$ cat src/rtl/l1_cache_ctrl.sv
// L1 data-cache sequencing controller: zero-wait hits, load-miss fetch and fill,
// write-through / no-write-allocate stores, pipeline stall and hit/miss counters.
module l1_cache_ctrl #(
    parameter int unsigned ADDR_WIDTH = 32,
    parameter int unsigned DATA_WIDTH = 32
) (
    input  logic                  clk,
    input  logic                  rst,
    input  logic                  req_i,
    input  logic                  wr_en_i,
    input  logic [ADDR_WIDTH-1:0] addr_i,
    input  logic [DATA_WIDTH-1:0] wr_data_i,
    input  logic [3:0]            byte_en_i,
    output logic [DATA_WIDTH-1:0] rd_data_o,
    output logic                  ready_o,
    output logic                  stall_o,
    output logic                  cache_lookup_o,
    input  logic                  cache_hit_i,
    input  logic [DATA_WIDTH-1:0] cache_rd_data_i,
    output logic                  cache_wr_en_o,
    output logic                  cache_fill_o,
    output logic [DATA_WIDTH-1:0] cache_fill_data_o,
    output logic                  mem_req_o,
    output logic                  mem_we_o,
    output logic [ADDR_WIDTH-1:0] mem_addr_o,
    output logic [DATA_WIDTH-1:0] mem_wdata_o,
    output logic [3:0]            mem_byte_en_o,
    input  logic                  mem_ack_i,
    input  logic [DATA_WIDTH-1:0] mem_rdata_i,
    output logic [31:0]           hit_cnt_o,
    output logic [31:0]           miss_cnt_o
);

    localparam int unsigned BE_W = 4;

    typedef enum logic [1:0] {
        IDLE    = 2'd0,
        MISS_RD = 2'd1,
        FILL    = 2'd2,
        WR_MEM  = 2'd3
    } state_t;

    state_t                r_state;
    state_t                w_next;
    logic [ADDR_WIDTH-1:0] r_addr;
    logic [DATA_WIDTH-1:0] r_wdata;
    logic [BE_W-1:0]       r_be;
    logic [DATA_WIDTH-1:0] r_fill_data;
    logic [31:0]           r_hit_cnt;
    logic [31:0]           r_miss_cnt;
    logic                  w_be_legal;
    logic                  w_accept;

    // Zero-extend the selected lane; unknown enable codes return zero.
    function automatic logic [DATA_WIDTH-1:0] fmt_rd(input logic [BE_W-1:0] be,
                                                     input logic [DATA_WIDTH-1:0] w);
        case (be)
            4'b0001: fmt_rd = DATA_WIDTH'(w[7:0]);
            4'b0011: fmt_rd = DATA_WIDTH'(w[15:0]);
            4'b1111: fmt_rd = w;
            default: fmt_rd = '0;
        endcase
    endfunction

    assign w_be_legal = (byte_en_i == 4'b0001) || (byte_en_i == 4'b0011) ||
                        (byte_en_i == 4'b1111);
    assign w_accept   = (r_state == IDLE) && req_i;

    always_ff @(posedge clk) begin
        if (rst) begin
            r_state     <= IDLE;
            r_addr      <= '0;
            r_wdata     <= '0;
            r_be        <= '0;
            r_fill_data <= '0;
            r_hit_cnt   <= '0;
            r_miss_cnt  <= '0;
        end else begin
            r_state <= w_next;
            if (w_accept) begin
                r_addr  <= addr_i;
                r_wdata <= wr_data_i;
                r_be    <= byte_en_i;
                if (cache_hit_i) r_hit_cnt  <= r_hit_cnt + 32'd1;
                else             r_miss_cnt <= r_miss_cnt + 32'd1;
            end
            if ((r_state == MISS_RD) && mem_ack_i) r_fill_data <= mem_rdata_i;
        end
    end

    always_comb begin
        w_next            = r_state;
        ready_o           = 1'b0;
        rd_data_o         = '0;
        cache_lookup_o    = 1'b0;
        cache_wr_en_o     = 1'b0;
        cache_fill_o      = 1'b0;
        cache_fill_data_o = '0;
        case (r_state)
            IDLE: begin
                if (req_i) begin
                    cache_lookup_o = 1'b1;
                    if (wr_en_i) begin
                        cache_wr_en_o = cache_hit_i && w_be_legal;
                        w_next        = WR_MEM;
                    end else if (cache_hit_i) begin
                        ready_o   = 1'b1;
                        rd_data_o = fmt_rd(byte_en_i, cache_rd_data_i);
                    end else begin
                        w_next = MISS_RD;
                    end
                end
            end
            MISS_RD: begin
                if (mem_ack_i) w_next = FILL;
            end
            FILL: begin
                cache_fill_o      = 1'b1;
                cache_fill_data_o = r_fill_data;
                ready_o           = 1'b1;
                rd_data_o         = fmt_rd(r_be, r_fill_data);
                w_next            = IDLE;
            end
            WR_MEM: begin
                if (mem_ack_i) begin
                    ready_o = 1'b1;
                    w_next  = IDLE;
                end
            end
            default: w_next = IDLE;
        endcase
        // Reset wins: no strobe or completion may escape in the reset cycle.
        if (rst) begin
            w_next            = IDLE;
            ready_o           = 1'b0;
            rd_data_o         = '0;
            cache_lookup_o    = 1'b0;
            cache_wr_en_o     = 1'b0;
            cache_fill_o      = 1'b0;
            cache_fill_data_o = '0;
        end
    end

    assign stall_o       = req_i & ~ready_o;
    assign mem_req_o     = (r_state == MISS_RD) || (r_state == WR_MEM);
    assign mem_we_o      = (r_state == WR_MEM);
    assign mem_addr_o    = mem_req_o ? r_addr : '0;
    assign mem_wdata_o   = mem_we_o ? r_wdata : '0;
    assign mem_byte_en_o = (r_state == MISS_RD) ? 4'b1111 :
                           (r_state == WR_MEM)  ? r_be    : 4'b0000;
    assign hit_cnt_o     = r_hit_cnt;
    assign miss_cnt_o    = r_miss_cnt;

endmodule
$ cat config.mk
export PLATFORM = ihp-sg13g2
export DESIGN_NAME = l1_cache_ctrl
export DESIGN_NICKNAME = d
export VERILOG_FILES = /design/src/rtl/l1_cache_ctrl.sv
export SDC_FILE = /design/constraint.sdc
export NUM_CORES = 1
export LEC_CHECK = 0
export BUFFER_PORTS_ARGS = -buffer_cell sg13g2_buf_2
export CORE_ASPECT_RATIO = 0.75
export CORE_MARGIN = 20
export CORE_UTILIZATION = 55
export CTS_CLUSTER_DIAMETER = 100
export DETAILED_ROUTE_END_ITERATION = 16
export PLACE_DENSITY_LB_ADDON = 0.3
export SETUP_SLACK_MARGIN = 0.05
export SLEW_MARGIN = 0
export SYNTH_ARGS = -nofsm -noshare
export SYNTH_HDL_FRONTEND = slang
export SYNTH_SLANG_ARGS = --single-unit
export TNS_END_PERCENT = 30
$ cat constraint.sdc
create_clock -name clk -period 4.3 [get_ports clk]
set_clock_uncertainty 0.15 [all_clocks]
set_input_delay 0.86 -clock clk [delete_from_list [all_inputs] [get_ports clk]]
set_output_delay 0.86 -clock clk [all_outputs]
set_load 0.005 [all_outputs]
# After elaboration in Yosys (flattened, before gate mapping)
# Cells that the tools add are included.
# word_totals
regBits,166
latch_bits,0
ramBits,0
rom_bits,0
in_bits,138
out_inout_bits,203
word_cells,69
n_memories,0
# op_classes
add_sub_neg,2
mul,0
div_mod_pow,0
n_lt_le_gt_ge,0
n_eq_ne,13
shifts,0
n_mux,34
n_bitwise,3
n_reduce_logical,10
# op_table
op,n
two-way mux 32 bit,8
one-hot mux 32 bit (3 select lines),2
adder 32 x 1 -> 32 bit (second input constant),2
one-hot mux 32 bit (2 select lines),1
two-way mux 1 bit,14
two-way mux 2 bit,5
equality test 4 x 1 -> 1 bit (second input constant),2
equality test 4 x 2 -> 1 bit (second input constant),2
equality test 4 bit (second input constant),2
two-way mux 4 bit,2
one-hot mux 2 bit (4 select lines),1
equality test 2 bit (second input constant),2
inequality test 2 bit (second input constant),2
AND reduction 2 bit,2
AND reduction 4 bit,1
logical AND 1 bit,3
logical OR 1 bit,3
inequality test 3 bit (second input constant),1
one-hot mux 1 bit (3 select lines),1
equality test 2 x 1 -> 1 bit (second input constant),1
zero test 2 bit,1
inequality test 2 x 1 -> 1 bit (second input constant),1
NOT 1 bit,2
bitwise AND 1 bit,1

# Depth between registers and ports, before layout
# Gate-level depths: netlist of the first run.
# depth
depth_word,8
mapped_depth,9
mapped_depth_nobuf,5

# Worst setup path after synthesis of the first run
# No wires, ideal clock.
# synth_path
path_kind,input to output
startpoint,input port cache_hit_i
endpoint,output port rd_data_o[21]
arrival_ps,1630
required_time_ps,3290
path_slack_ps,1660
path_stages,7
n_path_buf,3
cell_sequence,buf_2 -> nand2_1 -> nor4_2 -> nand4_1 -> buf_1 -> buf_2 -> o21ai_1
# synth_via
elab_chain_cells,5
# synth_lines
item,line,text
"start, declared",18,"input logic cache_hit_i,"
two-way mux 32 bit,106,end else if (cache_hit_i) begin
two-way mux 32 bit,103,if (wr_en_i) begin
two-way mux 32 bit,101,if (req_i) begin
one-hot mux 32 bit (2 select lines),99,case (r_state)
two-way mux 32 bit,133,if (rst) begin
"end, declared",14,"output logic [DATA_WIDTH-1:0] rd_data_o,"
# No other way between the ends.

# Worst setup path after layout of the first run
# layout_path
startpoint,input port req_i
endpoint,output port rd_data_o[18]
# layout_via
elab_chain_cells,3
# layout_lines
item,line,text
"start, declared",9,"input logic req_i,"
two-way mux 32 bit,101,
one-hot mux 32 bit (2 select lines),99,
two-way mux 32 bit,133,
# No other way between the ends.

==> run metrics, run 1 <==
dpl hpwl=32600 um; hold bufs inserted after CTS=0; Detailed Routing Iterations Pass 1=5; period utilization=72.8%; GR Overflow Total=0; most common cell in the netlist=nand2_1; Iter 0 DRT Violations=427; P&R area growth vs syn=36.7%; layout cell share with drive strength beyond 1=25.0%; fin area=0.0215 sq mm; worst min path class=reg -> reg; Synth area leader=dfrbpq_1; wire per inst=25.0 um; failing checks=max-fanout violations; via-per-instance ratio=5.23; Die X=235 um; Critical Path Fanout Max=8; Cell variety after synth=34; yosys warns=1; post-route ant nets=0; layout net count=1728; Max Buffers Root-to-Sink=3; post-synthesis cell count=1030; Design Power=4.02 mW; Arr. time, crit path=2.12 ns; Synth area leaders=dfrbpq_1 (52%), nand2_1 (11%), a21oi_1 (6.4%), and2_1 (6.2%), xor2_1 (3.3%); initial antenna violation count=0; # DRC=0; endpoints failing hold=0; area of the die=0.0439 sq mm; Total Wirelength=39900 um; vias in the first global route=8468; antenna cells=0; RSZ-0062 raised after global routing=false; DR vias=8343; synthesized area=0.0158 sq mm; LEAKAGE=537 nW; gr usage total=11.8%; final setup TNS=0 ns; slew margin rel.=83.1%; CP Class=in -> out; Num CTS Buffers=49; Metal3 Routed Length=17500 um; worst vdd ir=5.74 mV; global-route wire length before repair=59700 um; TritonCTS sink count=166; Max Fclk=0.320 GHz; Top FF cell, synth=dfrbpq_1; H-tree depth=5; status=finished with violations; post-synthesis sequential area ratio=51.6%; Reg clk slew, reported paths=0.02 ns; post-CTS sizing=0; Setup violations, final=0; Worst Tran Pin Value=0.424 ns; Placeable Area=0.0280 sq mm; Starting Density=56.3%; TritonCTS clock tree=built; Post-Place Cell Area=0.0200 sq mm; Cell Pwr Density=187 mW/mm^2; Rows=38; placer congestion estimate=0.556; Period minus WS final=3.13 ns; worst path required time=3.29 ns; number of synthesized register bits=166; die height=187 um; Pins Over Slew Limit=0; Port Buffers=340; post-CTS setup repair buffer count=0; Worst-Skew Late Latency=0.37 ns; Setup crit end kind=output port; # IOs=341; Root Buffer=buf_8; startpoint types=input port; largest net degree at the start of global routing=17; Syn Area/Cell=15.3 sq um; post-synth top area share=51.6%; DRT Metal2 WL=21600 um; tap cells=0; wire length on Metal4=782 um; most frequent cells after synthesis=nand2_1 (248), dfrbpq_1 (166), a21oi_1 (111); max_cap viols=0; max-fanout violation count=1
placed cells by master (no fill, tap or decap), types with 4 or more instances in the layout:
cell type	count
buf_2	340
nand2_1	248
dfrbpq_1	166
tiehi	166
a21oi_1	111
and2_1	108
buf_1	83
nor2_1	59
inv_1	47
o21ai_1	40
xor2_1	36
buf_8	33
nand3_1	31
nand4_1	20
buf_16	16
or3_1	12
xnor2_1	11
nor2b_1	8
a22oi_1	8
nand2b_1	6
and3_1	6
nand3b_1	5
and4_1	4
nor3_1	4
a21oi_2	4
mux2_1	4
cell type report:
cell class / count / area [sq um]
flip-flops and latches: 166 / 8130
tie cells: 166 / 1200
clock inverters: 6 / 32.7
repair buffers: 423 / 3690
multi-input cells: 743 / 6740
fillers: 1274 / 6470
clock buffers: 49 / 1500
inverters: 41 / 223
per-layer routing:
metal / vias to the layer above / share of wire, % / track usage [%]
Metal4: 4 / 2.0 / 0.0919
Metal2: 3778 / 54 / 30.4
Metal3: 115 / 44 / 18.1
Metal1: 4446 / - / -
Metal5: - / 0.030 / 0
state kept, by name (all words and copies together), names as in the netlist:
signal,flops
hit_cnt_o,32
miss_cnt_o,32
r_addr,32
r_fill_data,32
r_wdata,32
r_be,4
r_state,2
through the flow:
stage	hold slack (ns)	cells	utilization, %	setup slack (ns)
2_1_floorplan	0.127	1195	-	1.66
3_3_place_gp	0.134	1539	71.4	1.23
3_5_place_dp	0.139	1539	71.4	1.21
4_1_cts	0.146	1594	76.9	1.21
5_1_grt	0.156	1594	76.9	1.10
6_report	0.145	1594	76.9	1.17
power by group:
| group | internal, mW | total [mW] | switching (mW) |
|---|---|---|---|
| Sequential | 2.17 | 2.19 | 0.0222 |
| Combinational | 0.0885 | 0.223 | 0.134 |
| Clock | 1.11 | 1.61 | 0.505 |
| Total | 3.36 | 4.02 | 0.661 |
path summary, 6_finish.rpt:
| kind | from | endpoint | depth (start not counted) | slack, ns |
|---|---|---|---|---|
| setup / recovery | req_i | rd_data_o[18] | 7 | 1.17 |
| hold / removal | r_wdata[0]$_SDFFE_PP0P_ | r_wdata[0]$_SDFFE_PP0P_ | 2 | 0.14 |
| setup reg to reg | r_state[0]$_SDFFE_PP0P_ | r_addr[8]$_SDFFE_PP0P_ | 10 | 2.25 |
| hold reg to reg | r_wdata[0]$_SDFFE_PP0P_ | r_wdata[0]$_SDFFE_PP0P_ | 2 | 0.14 |
cell families after synthesis:
group,synth area share (%)
DFF,51.6
AOI/OAI and AO/OA,9.95
muxes,0.461
other,0.0461
and+or+nand+nor,28.1
buffers and inverters,5.53
xor gates and xnor gates,4.33
worst max-delay path: stages:
cell     delay, ns
buf_2         0.08
nand2_1       0.07
nor4_2        0.21
nand4_1       0.43
buf_1         0.24
o21ai_1       0.13
buf_2         0.11
No activity file was read; power rests on OpenSTA's default activity.
==> run 2: changes to the inputs <==
- CORE_UTILIZATION: 55 -> 52
- clock period: 4.3 -> 3 ns (I/O delays scaled with it)
==> run metrics, run 2 (synthesis results as in run 1) <==
period utilization=87.5%; # DRC=0; Max Fclk=0.381 GHz; DR vias=8351; max-fanout violation count=1; global-route wire length before repair=59600 um; Worst-Skew Late Latency=0.37 ns; DRT Metal2 WL=20900 um; Reg clk slew, reported paths=0.03 ns; status=finished with violations; commonest non-fill, non-tap cells in the layout=buf_2 (343), nand2_1 (248), dfrbpq_1 (166), tiehi (166), a21oi_1 (111); CP Class=reg -> out; Port Buffers=340; Starting Density=53.3%; failing checks=max-fanout violations; layout cell share with drive strength beyond 1=25.1%; Rows=39; placer congestion estimate=0.609; Setup crit end kind=output port; most common cell after layout, fill and taps aside=buf_2; gr usage total=11.2%; hold slack=0.144 ns; Period minus WS final=2.62 ns; layout net count=1738; worst slack at placement=0.396 ns; Setup violations, final=0; post-route ant nets=0; Worst Tran Pin Value=0.497 ns; Metal3 Routed Length=17500 um; Critical Path Fanout Max=7; endpoints failing hold=0; area of the die=0.0460 sq mm; worst setup margin=0.376 ns; RSZ-0062 raised after global routing=false; post-CTS sizing=0; wire length on Metal4=1160 um; tap cells=0; largest net degree at the start of global routing=17; antenna cells=0; Pins Over Slew Limit=0; Arr. time, crit path=1.87 ns; initial antenna violation count=0; # IOs=341; TritonCTS sink count=166; Total Wirelength=39600 um; Num CTS Buffers=49; dpl hpwl=32600 um; worst min path class=reg -> reg; Reg2Reg Setup Slack=1.01 ns; final setup TNS=0 ns; LEAKAGE=621 nW; P&R area growth vs syn=37.1%; Max Buffers Root-to-Sink=3; via-per-instance ratio=5.21; hold bufs inserted after CTS=0; Placeable Area=0.0296 sq mm; worst path required time=2.25 ns; Iter 0 DRT Violations=432; Root Buffer=buf_8; wire per inst=24.7 um; slew margin rel.=80.2%; Detailed Routing Iterations Pass 1=5; worst vdd ir=7.45 mV; max_cap viols=0; Die X=241 um; die height=191 um; Cell Pwr Density=267 mW/mm^2; TritonCTS clock tree=built; vias in the first global route=8492; startpoint types=flip-flop; GR Overflow Total=0; H-tree depth=5; post-CTS setup repair buffer count=0
## run 2: cell type report
cell class | instances | area [sq um]
fillers | 1459 | 7980
clock inverters | 6 | 32.7
flip-flops and latches | 166 | 8130
inverters | 41 | 223
clock buffers | 49 | 1500
multi-input cells | 743 | 6740
repair buffers | 433 | 3760
tie cells | 166 | 1200
## run 2: layer usage
layer   GRT usage, %  share of wire, %  up-vias
Metal1             -                 -     4441
Metal2          28.1                53     3759
Metal3          17.7                44      151
Metal4         0.153               2.9        0
Metal5             0                 0        -
## run 2: worst max-delay path, stage by stage, from the launching register on
cell and delay (ns):
dfrbpq_1 0.23, or2_1 0.21, nor4_2 0.25, nand4_1 0.38, buf_1 0.21, o21ai_1 0.12, buf_2 0.11
## run 2: power by group
group | switching [mW] | internal [mW]
registers | 0.0310 | 3.10
logic | 0.193 | 0.130
clock network | 0.729 | 1.59
total | 0.953 | 4.82
## run 2: path summary, 6_finish.rpt
kind	from	end	depth (start not counted)
setup / recovery	r_state[1]$_SDFFE_PP0P_	rd_data_o[25]	6
setup reg to reg	r_state[0]$_SDFFE_PP0P_	r_wdata[21]$_SDFFE_PP0P_	10
hold / removal	r_wdata[19]$_SDFFE_PP0P_	r_wdata[19]$_SDFFE_PP0P_	2
hold reg to reg	r_wdata[19]$_SDFFE_PP0P_	r_wdata[19]$_SDFFE_PP0P_	2
## run 2: through the flow
step	power, mW	area (sq um)	utilization [%]	cells
6_report	5.77	21600	73.0	1604
5_1_grt	5.94	21600	73.0	1604
4_1_cts	5.79	21600	73.0	1604
3_5_place_dp	3.48	20100	67.8	1549
3_3_place_gp	3.47	20100	67.8	1549
2_1_floorplan	3.33	16900	-	1195
